This run uses the IHP SG13G2 PDK with a modified .lib file. The gates' delay, capacitance and power values were changed, so the results differ from those of the original IHP SG13G2. The other PDK files (.lef, .gds, wire RC) are unchanged.

--- src/rtl/decoder.sv ---
`default_nettype none
// ============================================================================
// Module   : decoder
// Brief    : Single-cycle registered instruction decoder. Splits a 32-bit
//            instruction word into its format fields (D, W, T, I, fragment
//            marker, invalid). Fields not used by the decoded format are
//            driven to zero. No state is kept between instructions.
// Options  : DECODER_ILLEGAL_EN - adds a registered 'illegal' output that is
//            high for opcodes 110 and 111.
// Revision : 1.0 - initial release
// ============================================================================
module decoder (
  input  logic        clk,
  input  logic        rst,
  input  logic [31:0] instruction,
  output logic [2:0]  op,
  output logic [1:0]  prefix,
  output logic [3:0]  funct,
  output logic [5:0]  nalloc,
  output logic        endF,
  output logic        immab,
  output logic [5:0]  immlo,
  output logic [25:0] immhi,
  output logic [9:0]  offset,
  output logic [5:0]  ta1,
  output logic [5:0]  ta2,
  output logic [5:0]  ta3,
  output logic [5:0]  ta4,
  output logic [1:0]  tt1,
  output logic [1:0]  tt2,
  output logic [1:0]  tt3,
  output logic [1:0]  tt4
`ifdef DECODER_ILLEGAL_EN
  ,
  output logic        illegal
`endif
);

  // Opcode encodings
  localparam logic [2:0] c_OP_ALU   = 3'b000;
  localparam logic [2:0] c_OP_LOAD  = 3'b001;
  localparam logic [2:0] c_OP_STORE = 3'b010;
  localparam logic [2:0] c_OP_TPFX  = 3'b011;
  localparam logic [2:0] c_OP_IPFX  = 3'b100;
  localparam logic [2:0] c_OP_FRAG  = 3'b101;

  // Prefix encodings
  localparam logic [1:0] c_PFX_NONE    = 2'b00;
  localparam logic [1:0] c_PFX_T       = 2'b01;
  localparam logic [1:0] c_PFX_I       = 2'b10;
  localparam logic [1:0] c_PFX_INVALID = 2'b11;

  // Next-cycle field values (combinational decode of the current word)
  logic [2:0]  w_op;
  logic [1:0]  w_prefix;
  logic [3:0]  w_funct;
  logic [5:0]  w_nalloc;
  logic        w_endF;
  logic        w_immab;
  logic [5:0]  w_immlo;
  logic [25:0] w_immhi;
  logic [9:0]  w_offset;
  logic [5:0]  w_ta1, w_ta2, w_ta3, w_ta4;
  logic [1:0]  w_tt1, w_tt2, w_tt3, w_tt4;

  // Registered outputs
  logic [2:0]  r_op;
  logic [1:0]  r_prefix;
  logic [3:0]  r_funct;
  logic [5:0]  r_nalloc;
  logic        r_endF;
  logic        r_immab;
  logic [5:0]  r_immlo;
  logic [25:0] r_immhi;
  logic [9:0]  r_offset;
  logic [5:0]  r_ta1, r_ta2, r_ta3, r_ta4;
  logic [1:0]  r_tt1, r_tt2, r_tt3, r_tt4;

  // Format decode: every field defaults to zero, then the opcode selects
  // which slices of the word are routed to which fields.
  always_comb begin
    w_op     = instruction[31:29];
    w_prefix = c_PFX_NONE;
    w_funct  = '0;
    w_nalloc = '0;
    w_endF   = 1'b0;
    w_immab  = 1'b0;
    w_immlo  = '0;
    w_immhi  = '0;
    w_offset = '0;
    w_ta1    = '0;
    w_ta2    = '0;
    w_ta3    = '0;
    w_ta4    = '0;
    w_tt1    = '0;
    w_tt2    = '0;
    w_tt3    = '0;
    w_tt4    = '0;

    case (w_op)
      c_OP_ALU, c_OP_LOAD: begin
        // Format D: ta1 shares its bits with immlo
        w_funct = instruction[28:25];
        w_immab = instruction[24];
        w_immlo = instruction[23:18];
        w_ta1   = instruction[23:18];
        w_tt1   = instruction[17:16];
        w_tt2   = instruction[15:14];
        w_ta2   = instruction[13:8];
        w_tt3   = instruction[7:6];
        w_ta3   = instruction[5:0];
      end
      c_OP_STORE: begin
        // Format W: bits [17:10] carry nothing
        w_funct  = instruction[28:25];
        w_immab  = instruction[24];
        w_immlo  = instruction[23:18];
        w_ta1    = instruction[23:18];
        w_offset = instruction[9:0];
      end
      c_OP_TPFX: begin
        // Format T: extends targets 3 and 4 of the following instruction
        w_prefix = c_PFX_T;
        w_tt3    = instruction[15:14];
        w_ta3    = instruction[13:8];
        w_tt4    = instruction[7:6];
        w_ta4    = instruction[5:0];
      end
      c_OP_IPFX: begin
        // Format I: supplies the high immediate bits
        w_prefix = c_PFX_I;
        w_immhi  = instruction[25:0];
      end
      c_OP_FRAG: begin
        // Fragment marker: end/start flag plus allocation count
        w_endF   = instruction[28];
        w_nalloc = instruction[5:0];
      end
      default: begin
        // Opcodes 110/111: flag invalid, all payload fields stay zero
        w_prefix = c_PFX_INVALID;
      end
    endcase
  end

  // Output register: reset clears everything, otherwise capture the decode
  always_ff @(posedge clk) begin
    if (rst) begin
      r_op     <= '0;
      r_prefix <= '0;
      r_funct  <= '0;
      r_nalloc <= '0;
      r_endF   <= 1'b0;
      r_immab  <= 1'b0;
      r_immlo  <= '0;
      r_immhi  <= '0;
      r_offset <= '0;
      r_ta1    <= '0;
      r_ta2    <= '0;
      r_ta3    <= '0;
      r_ta4    <= '0;
      r_tt1    <= '0;
      r_tt2    <= '0;
      r_tt3    <= '0;
      r_tt4    <= '0;
    end else begin
      r_op     <= w_op;
      r_prefix <= w_prefix;
      r_funct  <= w_funct;
      r_nalloc <= w_nalloc;
      r_endF   <= w_endF;
      r_immab  <= w_immab;
      r_immlo  <= w_immlo;
      r_immhi  <= w_immhi;
      r_offset <= w_offset;
      r_ta1    <= w_ta1;
      r_ta2    <= w_ta2;
      r_ta3    <= w_ta3;
      r_ta4    <= w_ta4;
      r_tt1    <= w_tt1;
      r_tt2    <= w_tt2;
      r_tt3    <= w_tt3;
      r_tt4    <= w_tt4;
    end
  end

  assign op     = r_op;
  assign prefix = r_prefix;
  assign funct  = r_funct;
  assign nalloc = r_nalloc;
  assign endF   = r_endF;
  assign immab  = r_immab;
  assign immlo  = r_immlo;
  assign immhi  = r_immhi;
  assign offset = r_offset;
  assign ta1    = r_ta1;
  assign ta2    = r_ta2;
  assign ta3    = r_ta3;
  assign ta4    = r_ta4;
  assign tt1    = r_tt1;
  assign tt2    = r_tt2;
  assign tt3    = r_tt3;
  assign tt4    = r_tt4;

`ifdef DECODER_ILLEGAL_EN
  logic w_illegal;
  logic r_illegal;

  assign w_illegal = w_op[2] & w_op[1];

  // Illegal-opcode flag, registered alongside the other fields
  always_ff @(posedge clk) begin
    if (rst) begin
      r_illegal <= 1'b0;
    end else begin
      r_illegal <= w_illegal;
    end
  end

  assign illegal = r_illegal;
`endif

endmodule
`default_nettype wire

--- config.mk ---
export PLATFORM = ihp-sg13g2
export DESIGN_NAME = decoder
export DESIGN_NICKNAME = d
export VERILOG_FILES = /design/src/rtl/decoder.sv
export SDC_FILE = /design/constraint.sdc
export NUM_CORES = 1
export LEC_CHECK = 0
export BUFFER_PORTS_ARGS = -buffer_cell sg13g2_buf_2
export CORE_UTILIZATION = 40
export DETAILED_ROUTE_END_ITERATION = 10
export LIB_FILES = /design/modified/sg13g2_stdcell_typ_1p20V_25C.lib
export PLACE_DENSITY = 0.65
export SETUP_SLACK_MARGIN = 0.1
export SLEW_MARGIN = 0
export SYNTH_ARGS = -nofsm -noshare
export SYNTH_HDL_FRONTEND = slang
export SYNTH_SLANG_ARGS = --single-unit
export TNS_END_PERCENT = 50
--- constraint.sdc ---
create_clock -name clk -period 0.8 [get_ports clk]
set_input_delay 0.04 -clock clk [delete_from_list [all_inputs] [get_ports clk]]
set_output_delay 0.04 -clock clk [all_outputs]
set_load 0.02 [all_outputs]
--- ihp-sg13g2_excerpts/config.mk ---
# From ihp-sg13g2/config.mk (excerpt)
# The design's config.mk overrides what is set with ?=.
export DONT_USE_CELLS += \
sg13g2_lgcp_1 \
sg13g2_sighold \
sg13g2_slgcp_1 \
sg13g2_dfrbp_2
export IO_PLACER_V ?= Metal2
export IO_PLACER_H ?= Metal3
export CORE_MARGIN ?= 17.5
export PLACE_DENSITY ?= 0.65
export MIN_ROUTING_LAYER    ?= Metal2
export MAX_ROUTING_LAYER    ?= Metal5
--- ihp-sg13g2_excerpts/tech.lef ---
# From ihp-sg13g2/lef/sg13g2_tech.lef (excerpt)
LAYER Metal2
  TYPE ROUTING ;
  DIRECTION VERTICAL ;
  PITCH 0.48 ;
  WIDTH 0.20 ;
END Metal2
LAYER Metal3
  TYPE ROUTING ;
  DIRECTION HORIZONTAL ;
  PITCH 0.42 ;
  WIDTH 0.20 ;
END Metal3
LAYER Metal4
  TYPE ROUTING ;
  DIRECTION VERTICAL ;
  PITCH 0.48 ;
  WIDTH 0.20 ;
END Metal4
LAYER Metal5
  TYPE ROUTING ;
  DIRECTION HORIZONTAL ;
  PITCH 0.42 ;
  WIDTH 0.20 ;
END Metal5
# From ihp-sg13g2/lef/sg13g2_stdcell.lef (excerpt)
SITE CoreSite
  CLASS CORE ;
  SIZE 0.48 BY 3.78 ;
END CoreSite
--- ihp-sg13g2_excerpts/setRC.tcl ---
# From ihp-sg13g2/setRC.tcl (excerpt)
# kohm/um and pF/um, for estimates until the routed wires are extracted.
set_layer_rc -layer Metal2 -resistance 2.53519E-03 -capacitance 1.69121E-04
set_layer_rc -layer Metal3 -resistance 1.54329E-03 -capacitance 1.82832E-04
set_layer_rc -layer Metal4 -resistance 6.31424E-04 -capacitance 1.66454E-04
set_layer_rc -layer Metal5 -resistance 6.84051E-04 -capacitance 8.57431E-05
set_wire_rc -signal -resistance 2.07259E-03 -capacitance 1.73072E-04
set_wire_rc -clock -resistance 2.48603E-03 -capacitance 1.44812E-04
--- ihp-sg13g2_excerpts/modified/cells.lib ---
/* Modified .lib (not the original IHP SG13G2 values) */
/* An excerpt, not the whole library; the values are the modified ones that the flow read. It holds,
   for a selection of cell families, the type with the most total area after synthesis of the first
   run. It also covers part of the worst setup path after synthesis of the first run. Some of that
   path's arcs have their delay table, with only the index points near the path's slews and loads.
   The other tables are samples, cut to their first index points. Everything else is left out. */
/* /design/modified/sg13g2_stdcell_typ_1p20V_25C.lib (modified) */
library (sg13g2_stdcell_typ_1p20V_25C) {
  delay_model : table_lookup;
  capacitive_load_unit (1,pf);
  leakage_power_unit : "1pW";
  time_unit : "1ns";
  voltage_unit : "1V";
  nom_voltage : 1.2;
  power_lut_template (POWER_7x7ds1) {
    variable_1 : input_transition_time;
    variable_2 : total_output_net_capacitance;
  }
  lu_table_template (TIMING_DELAY_7x7ds1) {
    variable_1 : input_net_transition;
    variable_2 : total_output_net_capacitance;
  }
  power_lut_template (passive_POWER_7x1ds1) {
    variable_1 : input_transition_time;
  }
  cell (sg13g2_a21oi_1) {
    area : 9.072;
    cell_leakage_power : 243.836;
    pin (Y) {
      direction : "output";
      function : "!((A1*A2)+B1)";
      timing () {
        related_pin : "A1";
        timing_sense : negative_unate;
        timing_type : combinational;
        cell_rise (TIMING_DELAY_7x7ds1) {
          index_1 ("0.0186, 0.0966, 0.174");
          index_2 ("0.001, 0.0234, 0.039");
          values ( \
            "0.0548849, 0.209083, 0.314421", \
            "0.0849979, 0.24706, 0.352894", \
            "0.101482, 0.278989, 0.38617" \
          );
        }
      }
    }
    pin (A1) {
      direction : "input";
      capacitance : 0.00331531;
      rise_capacitance : 0.00328451;
      fall_capacitance : 0.00334611;
    }
    pin (A2) {
      direction : "input";
      capacitance : 0.00335444;
      rise_capacitance : 0.0034054;
      fall_capacitance : 0.00330348;
    }
    pin (B1) {
      direction : "input";
      capacitance : 0.00316612;
      rise_capacitance : 0.00324368;
      fall_capacitance : 0.00308857;
    }
  }
  cell (sg13g2_and2_1) {
    area : 9.072;
    cell_leakage_power : 191.278;
    pin (X) {
      direction : "output";
      function : "(A*B)";
      timing () {
        related_pin : "B";
        timing_sense : positive_unate;
        timing_type : combinational;
        cell_rise (TIMING_DELAY_7x7ds1) {
          index_1 ("0.0966, 0.174");
          index_2 ("0.001, 0.0234");
          values ( \
            "0.0661583, 0.111419", \
            "0.079859, 0.125898" \
          );
        }
      }
    }
    pin (A) {
      direction : "input";
      capacitance : 0.00330533;
      rise_capacitance : 0.00330768;
      fall_capacitance : 0.00330296;
    }
    pin (B) {
      direction : "input";
      capacitance : 0.00329696;
      rise_capacitance : 0.00336635;
      fall_capacitance : 0.00322756;
    }
  }
  cell (sg13g2_buf_2) {
    area : 9.072;
    cell_leakage_power : 245.086;
    pin (X) {
      direction : "output";
      function : "A";
    }
    pin (A) {
      direction : "input";
      capacitance : 0.0031693;
      rise_capacitance : 0.00322223;
      fall_capacitance : 0.00311638;
    }
  }
  cell (sg13g2_buf_8) {
    area : 23.5872;
    pin (X) {
      direction : "output";
      function : "A";
      timing () {
        related_pin : "A";
        timing_sense : positive_unate;
        timing_type : combinational;
        cell_fall (TIMING_DELAY_7x7ds1) {
          index_1 ("0.0186, 0.0966, 0.174");
          index_2 ("0.001, 0.1872");
          values ( \
            "0.0397157, 0.0810079", \
            "0.0631247, 0.105179", \
            "0.0787103, 0.122128" \
          );
        }
      }
    }
    pin (A) {
      direction : "input";
      capacitance : 0.0103646;
      rise_capacitance : 0.0105377;
      fall_capacitance : 0.0101915;
    }
  }
  cell (sg13g2_dfrbpq_1) {
    area : 48.9888;
    cell_leakage_power : 1128.24;
    pin (Q) {
      direction : "output";
      function : "IQ";
      timing () {
        related_pin : "CLK";
        timing_sense : non_unate;
        timing_type : rising_edge;
        cell_rise (TIMING_DELAY_7x7ds1) {
          index_1 ("0.0186, 0.0966");
          index_2 ("0.001, 0.0234, 0.039");
          values ( \
            "0.123486, 0.175029, 0.209249", \
            "0.153168, 0.205165, 0.239476" \
          );
        }
      }
    }
    pin (CLK) {
      direction : "input";
      capacitance : 0.00321283;
      rise_capacitance : 0.00344445;
      fall_capacitance : 0.00294261;
      internal_power () {
        rise_power (passive_POWER_7x1ds1) {
          index_1 ("0.0186, 0.0966, 0.174");
          values ( \
            "0.0198842, 0.0191889, 0.0192364" \
          );
        }
      }
    }
    pin (D) {
      direction : "input";
      capacitance : 0.00164676;
      rise_capacitance : 0.00163505;
      fall_capacitance : 0.00165848;
    }
    pin (RESET_B) {
      direction : "input";
      capacitance : 0.00590053;
      rise_capacitance : 0.00591204;
      fall_capacitance : 0.00589092;
    }
    ff (IQ,IQN) {
      clear : "RESET_B'";
      clocked_on : "CLK";
      next_state : "D";
    }
  }
  cell (sg13g2_inv_1) {
    area : 5.4432;
    cell_leakage_power : 139.867;
    pin (Y) {
      direction : "output";
      function : "!(A)";
      timing () {
        related_pin : "A";
        timing_sense : negative_unate;
        timing_type : combinational;
        cell_rise (TIMING_DELAY_7x7ds1) {
          index_1 ("0.0186, 0.0966");
          index_2 ("0.001, 0.0234");
          values ( \
            "0.0187139, 0.0772562", \
            "0.0362484, 0.115915" \
          );
        }
      }
      internal_power () {
        related_pin : "A";
        rise_power (POWER_7x7ds1) {
          index_1 ("0.0186, 0.0966");
          index_2 ("0.001, 0.0234, 0.039");
          values ( \
            "0.00203462, 0.00261639, 0.00260839", \
            "0.00203401, 0.00229254, 0.00239526" \
          );
        }
      }
    }
    pin (A) {
      direction : "input";
      capacitance : 0.0030395;
      rise_capacitance : 0.00309435;
      fall_capacitance : 0.00298465;
    }
  }
  cell (sg13g2_nand2b_1) {
    area : 9.072;
    cell_leakage_power : 239.229;
    pin (Y) {
      direction : "output";
      function : "!(!A_N*B)";
      timing () {
        related_pin : "A_N";
        timing_sense : positive_unate;
        timing_type : combinational;
        cell_rise (TIMING_DELAY_7x7ds1) {
          index_1 ("0.0186, 0.0966, 0.174");
          index_2 ("0.001, 0.0234, 0.039");
          values ( \
            "0.0442764, 0.0999286, 0.136921", \
            "0.0726249, 0.128762, 0.165914", \
            "0.0905037, 0.147155, 0.184248" \
          );
        }
      }
    }
    pin (A_N) {
      direction : "input";
      capacitance : 0.00192827;
      rise_capacitance : 0.00195401;
      fall_capacitance : 0.00190254;
    }
    pin (B) {
      direction : "input";
      capacitance : 0.00260182;
      rise_capacitance : 0.00270359;
      fall_capacitance : 0.00250005;
    }
  }
  cell (sg13g2_nor3_1) {
    area : 9.072;
    cell_leakage_power : 113.15;
    pin (Y) {
      direction : "output";
      function : "!(A+B+C)";
      internal_power () {
        related_pin : "C";
        rise_power (POWER_7x7ds1) {
          index_1 ("0.0186, 0.0966, 0.174");
          index_2 ("0.001, 0.0234");
          values ( \
            "0.00480725, 0.00533605", \
            "0.00458879, 0.00498887", \
            "0.00477937, 0.00489862" \
          );
        }
      }
    }
    pin (A) {
      direction : "input";
      capacitance : 0.00280021;
      rise_capacitance : 0.00276222;
      fall_capacitance : 0.00283819;
    }
    pin (B) {
      direction : "input";
      capacitance : 0.0028107;
      rise_capacitance : 0.00280176;
      fall_capacitance : 0.00281965;
    }
    pin (C) {
      direction : "input";
      capacitance : 0.00269585;
      rise_capacitance : 0.00276785;
      fall_capacitance : 0.00262385;
    }
  }
  cell (sg13g2_nor3_2) {
    area : 16.3296;
    pin (Y) {
      direction : "output";
      function : "!(A+B+C)";
      timing () {
        related_pin : "A";
        timing_sense : negative_unate;
        timing_type : combinational;
        cell_rise (TIMING_DELAY_7x7ds1) {
          index_1 ("0.0186, 0.0966");
          index_2 ("0.001, 0.0468, 0.078");
          values ( \
            "0.0446851, 0.175688, 0.263571", \
            "0.0607299, 0.193197, 0.281398" \
          );
        }
      }
    }
    pin (A) {
      direction : "input";
      capacitance : 0.00535651;
      rise_capacitance : 0.00529534;
      fall_capacitance : 0.00541769;
    }
    pin (B) {
      direction : "input";
      capacitance : 0.00534917;
      rise_capacitance : 0.00534764;
      fall_capacitance : 0.0053507;
    }
    pin (C) {
      direction : "input";
      capacitance : 0.00518182;
      rise_capacitance : 0.00534113;
      fall_capacitance : 0.0050225;
    }
  }
  cell (sg13g2_or2_1) {
    area : 9.072;
    cell_leakage_power : 157.406;
    pin (X) {
      direction : "output";
      function : "(A+B)";
      timing () {
        related_pin : "A";
        timing_sense : positive_unate;
        timing_type : combinational;
        cell_rise (TIMING_DELAY_7x7ds1) {
          index_1 ("0.0186, 0.0966");
          index_2 ("0.001, 0.0234");
          values ( \
            "0.037202, 0.0807451", \
            "0.0617301, 0.105618" \
          );
        }
      }
    }
    pin (A) {
      direction : "input";
      capacitance : 0.00325875;
      rise_capacitance : 0.00324628;
      fall_capacitance : 0.00327121;
    }
    pin (B) {
      direction : "input";
      capacitance : 0.0030322;
      rise_capacitance : 0.00310063;
      fall_capacitance : 0.00296376;
    }
  }
  cell (sg13g2_tiehi) {
    area : 7.2576;
    cell_leakage_power : 94.0671;
    pin (L_HI) {
      direction : "output";
      function : "1";
    }
  }
}
(results with the modified .lib)
Yosys cells after proc, flatten, opt, wreduce, memory -nomap -nowiden

Index checks and enable logic that the tools add are counted.

Register bits after elaboration: 85
Input bits: 34
Logic and storage cells: 40
Output and inout port bits: 91

Reduce and logical (&&, ||, !) cells: 10
Eq/ne operators: 5
Bitwise operators: 6
Mux-type cells: 3

Operator list:

| kind                                                 | number |
|---|---|
| OR reduction 2 bit                                   | 7 |
| one-hot mux 6 bit (2 select lines)                   | 1 |
| equality test 3 x 2 -> 1 bit (second input constant) | 2 |
| equality test 3 bit (second input constant)          | 2 |
| inverter 1 bit                                       | 6 |
| one-hot mux 2 bit (3 select lines)                   | 1 |
| one-hot mux 2 bit (2 select lines)                   | 1 |
| OR reduction 4 bit                                   | 1 |
| equality test 3 x 1 -> 1 bit (second input constant) | 1 |
| logical NOT 3 bit                                    | 1 |
| OR reduction 3 bit                                   | 1 |

Longest topological paths before layout

Gate-level depths: netlist of the first run.

Depth in word-level cells: 4
Depth in mapped cells: 4
Gate-level depth less buffers: 2

Worst setup path before layout of the first run

Ideal clock, no wire load.

Path type: input-to-reg
Start point: input port instruction[30]
End point: register r_ta2[0] (netlist: ta2[0])
Buffers on the path: 1
Setup slack: 0.415 ns
Cell stages on the path: 3
Data arrival time: 0.294 ns
Library setup time: 0.090 ns
Data required time: 0.710 ns
Path through: buf_8 nor3_2 and2_1

Word-level cells in the longest chain between the ends: 4
Elaborated cells between the ends (all ways): 5
Those cells by class: eq/ne (1); bitwise (1); reduce/logical (3)

Ends and longest elaborated chain:

| element                                                                  | line | text |
|---|---|---|
| start, declared                                                          | 15   | `input logic [31:0] instruction,` |
| equality test 3 x 1 -> 1 bit / logical NOT 3 bit (equally long branches) | 100  | `case (w_op)` |
| OR reduction 2 bit *                                                     | -    |  |
| inverter 1 bit (no line) *                                               | -    |  |
| OR reduction 2 bit (no line) *                                           | -    |  |
| end signal, assigned                                                     | 177  | `r_ta2 <= w_ta2;` |
| end, declared                                                            | 76   | `logic [5:0] r_ta1, r_ta2, r_ta3, r_ta4;` |

Mark *: on every way between the ends. The rest lies on a longest branch, timed or not.
A chain may end at the register's enable or synchronous reset.

Worst setup path after layout of the first run

Start point: input port instruction[30]
End point: register r_ta2[1] (netlist: ta2[1])

Same word-level chain as after synthesis.

Use of the excerpt's cells after synthesis of the first run

Instances and area:

| cell type                    | number | area (um^2) |
|---|---|---|
| dfrbpq_1                     | 85     | 4164.0 |
| nor3_1                       | 62     | 562.5 |
| inv_1                        | 30     | 163.3 |
| buf_2                        | 13     | 117.9 |
| and2_1                       | 12     | 108.9 |
| nand2b_1                     | 10     | 90.7 |
| a21oi_1                      | 8      | 72.6 |
| buf_8                        | 1      | 23.6 |
| or2_1                        | 2      | 18.1 |
| nor3_2                       | 1      | 16.3 |
| tiehi                        | 1      | 7.3 |
| types not in the excerpt (6) | 22     | 201.4 |
| total                        | 247    | 5546.6 |

Slew, load and delay along the worst setup path after synthesis of the first run

Ideal clock, no wire load.

Path type: input-to-reg
Input arrival: 0.0400 ns

Arc by arc:

| cell type | arc    | transitions  | input transition (ns) | fanout | output load (pF) | arc delay (ns) | output arrival (ns) |
|---|---|---|---|---|---|---|---|
| buf_8     | A -> X | fall -> fall | 0.0000                | 10     | 0.0239           | 0.0392         | 0.0792 |
| nor3_2    | A -> Y | fall -> rise | 0.0151                | 10     | 0.0337           | 0.1373         | 0.2165 |
| and2_1    | B -> X | rise -> rise | 0.1547                | 1      | 0.0016           | 0.0777         | 0.2943 |

Data arrival time: 0.2943 ns
Data required time: 0.7097 ns
Setup slack: 0.4154 ns

(results with the modified .lib)
==> results of run 1 <==
## cell type report
type / count / area (um2) / area share (%)
multi-input cells: 109 / 1005 / 12.09
clock buffers: 28 / 491.7 / 5.914
flip-flops and latches: 85 / 4164 / 50.09
inverters: 30 / 163.3 / 1.964
repair buffers: 182 / 1872 / 22.52
tie cells: 85 / 616.9 / 7.420
## sequential cells by signal, indices dropped and copies added, names as in the netlist, 3 cells and up
register	count
ta3	6
ta4	6
offset	10
funct	4
ta2	6
op	3
immhi	26
nalloc	6
ta1	6
## worst min-delay path by stage
stage / startpoint / to / slack (ps) / cells past startpoint
after floorplan: rst / op[1] / 80 / 1
after global placement: instruction[16] / tt1[0] / 150 / 2
after detailed placement: instruction[16] / tt1[0] / 150 / 2
after CTS: instruction[16] / tt1[0] / 150 / 3
after global routing: instruction[16] / tt1[0] / 150 / 3
final: rst / op[2] / 160 / 3
## cells by family after synthesis
| group | Yosys count |
|---|---|
| AOI/OAI and AO/OA | 8 |
| other | 1 |
| and+or+nand+nor | 101 |
| buffers and inverters | 52 |
| DFF | 85 |
## power groups by stage
stage,combinational [mW],clock [mW],sequential [mW]
finish,0.729,4.21,10.6
global route,0.785,4.47,10.6
CTS,0.725,4.28,10.6
detailed placement,0.550,0,10.7
global placement,0.546,0,10.7
floorplan,0.236,0,10.7
## placed cells by master, fill, tap and decap left out
master,n
nand3_1,8
inv_1,30
a21oi_1,8
nor2b_1,3
tiehi,85
dlygate4sd3_1,36
buf_8,16
buf_4,1
nor3_1,62
nor2_1,1
buf_2,135
buf_1,22
dfrbpq_1,85
nand2b_1,10
nand2b_2,2
nor3_2,1
or2_1,2
and2_1,12
## metal layers
layer	wire [um]	share of wire, %	GRT usage (%)
Metal2	7038	58	19.33
Metal3	5173	42	10.90
Metal4	21	0.17	0
Metal5	0	0	0
==> flow_summary.toml, run 1 <==
[power_and_ir_drop]
sw_frac_of_total_pct = 9.901
peakVddDrop_v = 0.03683
leakage_nw = 596.7
p_total_mw = 15.55
pwr-share-clk_pct = 27.1
combinationalPowerShare_pct = 4.7
internal_power_mw = 14.01
p_switching_mw = 1.540
cellPowerDensity_nw_per_um2 = 1871
p_seq_share_pct = 68.3

[global_route]
grt_max_degree = 17
gr-total-overflow = 0
grt_pass1_wl_um = 18360
antenna_found_initial = 0
track_usage_pct = 7.301
grt_pass1_vias = 2482

[synthesis]
syn_area_um2 = 5547
netlist.area_leader.share_pct = 75.07
synth_compound_area_share_pct = 1.308
synthSimpleGateAreaFrac_pct = 16.81
ys_seq_area_share_pct = 75.07
synth-xor-area-share_pct = 0
synth_comb_area_leader = "simple AND/OR/NAND/NOR gates"
post-synth-top-area-cell = "dfrbpq_1"
synth.top_cells.by_area = "dfrbpq_1, nor3_1, inv_1"
ys_types = 17
synth_ff_type = "dfrbpq_1"
yosysMostFrequentCell = "dfrbpq_1"
ys.warnings.count = 1
ys_ff_latch = 85
synth_area_per_cell_um2 = 22.46
synthTopCellsByCount = "dfrbpq_1, nor3_1, inv_1"
synth_cells = 247
synthMuxAreaShare_pct = 0

[routing]
routed_wl_um = 12230
firstDrtPassIters = 4
drt-vias-per-instance = 4.349
drc_errors = 0
ant_nets = 0
vias = 2257
wire_per_inst_um = 23.57
drt_iter0_markers = 117

[cts]
postCtsSetupRepairBufs = 0
cts.sinks = 85
cts_resized = 0
htreeDepth = 4
cts_root_buffer = "buf_4"
cts_hold_buffers = 36
numCtsBuffers = 17
cts_tree = "built"
cts_buffer_depth = 2
clkTransAtPathRegs_ps = 20

[sta]
slew_headroom_pct = 94.48
worstMarginPinSlew_ps = 138.4
slew_violations = 0
fin_tns_setup_ps = 0
drv_fanout = 1
finalSetupViolations = 0
rsz0062_at_grt = "no"
final_hold_viol_count = 0
setup_ws_ps = 161.2
period_share_pct = 79.85
fin_hold_ws_ps = 162.6
period_needed_ps = 638.8
fmax_mhz = 1565

[critical_path]
startpoint_type = "primary input"
critical_path.slowest_cell = "dlygate4sd3_1"
worstSetupPathDepth = 5
critPathArrivalTime_ps = 760
cp_common_cell = "dlygate4sd3_1"
cp-end-kind = "flop"
crit_required_ps = 920
cp_top_family = "buffers and inverters"
critPathKind = "in -> reg"
slowest_delay_ps = 230
cp.buffers_inverters = 3
crit_chain = "dlygate4sd3_1 -> buf_2 -> nor3_2 -> and2_1 -> dlygate4sd3_1"
startpoint = "instruction[30]"
critPathCapture = "ta2[1]"
path_max_fanout = 8

[finish]
final_area_um2 = 8314
diodes = 0
final_nets = 544
final_core_util_pct = 62.60
final_cells = 519
drive_above_1_share_pct = 29.87
fill_cells = 684
area_growth_pct = 49.89

[placement]
dp_slack_ps = 184.4
dp_hpwl_um = 9333
port_buffers = 124
detailed_place.area_um2 = 7234
dp.cells = 455
gp_congestion = 0.5547

[min_path]
hold_path_class = "in -> reg"

[die]
tap_cells = 0
die_x_um = 152.8
die_h_um = 152.8
initial_core_util_pct = 41.76
core_um2 = 13280
io-pin-count = 125
rows = 30
die_area_um2 = 23330

[run_status]
status = "finished with violations"
violations = "fanout limit"

[job]
maxCapViolCount = 0
No activity file was read; power rests on OpenSTA's default activity.
==> run 2, diff against run 1 <==
--- a/config.mk
+++ b/config.mk
@@ -5,6 +5,7 @@
 export SDC_FILE = /design/constraint.sdc
 export NUM_CORES = 1
 export LEC_CHECK = 0
+export ABC_AREA = 1
 export BUFFER_PORTS_ARGS = -buffer_cell sg13g2_buf_2
 export CORE_UTILIZATION = 40
 export DETAILED_ROUTE_END_ITERATION = 10
(results with the modified .lib)
==> flow_summary.toml, run 2 <==
[run_status]
status = "finished with violations"
violations = "fanout limit"

[power_and_ir_drop]
peakVddDrop_v = 0.02506
p_seq_share_pct = 68.4
pwr-share-clk_pct = 27.3
sw_frac_of_total_pct = 9.884
p_switching_mw = 1.533
cellPowerDensity_nw_per_um2 = 1883
leakage_nw = 605.3
p_total_mw = 15.50
combinationalPowerShare_pct = 4.3
internal_power_mw = 13.97

[finish]
largest_reg_flops = 26
final_common_cell = "buf_2"
final_cells = 520
diodes = 0
final_cell_mix = "buf_2, dfrbpq_1, tiehi, nor2_1, dlygate4sd3_1"
final_nets = 545
final_core_util_pct = 62.01
drive_above_1_share_pct = 34.81
fill_cells = 687
area_growth_pct = 48.92

[routing]
drt-vias-per-instance = 4.267
vias = 2219
drt_iter0_markers = 73
drc_errors = 0
ant_nets = 0
firstDrtPassIters = 4
routed_wl_um = 11680
dr_wl_metal3_um = 4827
wire_per_inst_um = 22.47
wl_metal4_um = 131
metal2_length_um = 6725

[global_route]
antenna_found_initial = 0
grt_pass1_wl_um = 17790
track_usage_pct = 7.101
grt_max_degree = 17
grt_pass1_vias = 2396
gr-total-overflow = 0

[min_path]
hold_path_class = "in -> reg"

[synthesis]
ys_types = 15
netlist.area_leader.share_pct = 75.30
synth_cells = 253
ys_seq_area_share_pct = 75.30
yosysMostFrequentCell = "dfrbpq_1"
synth_area_per_cell_um2 = 21.86
synth_ff_type = "dfrbpq_1"
ys.warnings.count = 1
synthTopCellsByCount = "dfrbpq_1, nor2_1, inv_1"
post-synth-top-area-cell = "dfrbpq_1"
syn_area_um2 = 5530
synth.top_cells.by_area = "dfrbpq_1, nor2_1, nor2_2"
ys_ff_latch = 85

[sta]
slew_violations = 0
period_needed_ps = 599.2
drv_fanout = 1
slew_headroom_pct = 91.64
setup_ws_ps = 200.8
finalSetupViolations = 0
fmax_mhz = 1669
period_share_pct = 74.89
fin_tns_setup_ps = 0
rsz0062_at_grt = "no"
worstMarginPinSlew_ps = 209.6
final_hold_viol_count = 0

[cts]
clkTransAtPathRegs_ps = 20
numCtsBuffers = 17
cts_tree = "built"
cts_root_buffer = "buf_4"
cts_buffer_depth = 2
cts_resized = 0
htreeDepth = 4
cts.sinks = 85

[critical_path]
crit_required_ps = 920
cp-end-kind = "flop"
critical_path.slowest_cell = "dlygate4sd3_1"
slowest_delay_ps = 230
crit_chain = "dlygate4sd3_1 -> buf_2 -> inv_2 -> nor2_2 -> nand3b_1 -> buf_1 -> nor2_2"
critPathKind = "in -> reg"
cp_common_cell = "nor2_2"
path_max_fanout = 8
critPathArrivalTime_ps = 720
startpoint_type = "primary input"

[die]
io-pin-count = 125
tap_cells = 0
initial_core_util_pct = 41.64
rows = 30
core_um2 = 13280
die_x_um = 152.6
die_area_um2 = 23280
die_h_um = 152.6

[placement]
gp_congestion = 0.5366
dp_hpwl_um = 9022
port_buffers = 124
dp_slack_ps = 217.8
dp.cells = 458

[job]
maxCapViolCount = 0
run 2: cell count changes in the layout (fill, tap and decap cells not counted), moves of 8 or more:
cell / change
nor2_1: +54
nor3_1: -47
nor2b_1: +8
nor2_2: +23
nand2_1: +13
nand3_1: -8
and2_1: -12
nand2b_1: -10
buf_1: -14
a21oi_1: -8
run 2: through the flow:
stage,cell area (um2),hold slack [ps]
final,8236,162.3
after global routing,8236,149.4
after global placement,7189,139.5
after CTS,8236,157.3
after detailed placement,7189,140.6
after floorplan,6140,83.75
run 2: power by group through the flow:
stage	logic, mW	registers (mW)	clock network [mW]
floorplan	0.202	10.7	0
global placement	0.492	10.7	0
detailed placement	0.495	10.7	0
CTS	0.666	10.6	4.30
global route	0.722	10.6	4.46
finish	0.666	10.6	4.23
run 2: cells by family after synthesis:
| family | Yosys count | share of synthesized area (%) |
|---|---|---|
| DFF | 85 | 75.30 |
| and+or+nand+nor | 120 | 18.47 |
| buffers and inverters | 47 | 6.102 |
| other | 1 | 0.1312 |
run 2: final timing paths:
kind                       startpoint        to  slack, ps  cells past startpoint
worst max-delay path  instruction[31]  immhi[8]        200                      7
worst min-delay path  instruction[27]  funct[2]        160                      3
run 2: timing repair:
item / CTS / global route
hold endpoints to repair: 72 / 0
setup buffers: 0 / 0
hold buffers: 34 / 0
run 2: worst max-delay path, delay by kind of cell:
family	cells	cell delay, ps
buffers and inverters	4	480
AND/OR/NAND/NOR	3	210
run 2: final cells by class:
| type | count | area [um2] | share of cell area [%] |
|---|---|---|---|
| tie cells | 85 | 616.9 | 7.491 |
| repair buffers | 166 | 1738 | 21.11 |
| inverters | 36 | 203.2 | 2.468 |
| multi-input cells | 120 | 1022 | 12.40 |
| clock buffers | 28 | 491.7 | 5.970 |
| flip-flops and latches | 85 | 4164 | 50.56 |
run 2: metal layers:
metal,part of all wire (%),vias to the layer above,track usage (%)
Metal5,0,-,0
Metal4,1.1,0,0
Metal1,-,1262,-
Metal3,41,21,10.82
Metal2,58,936,18.52
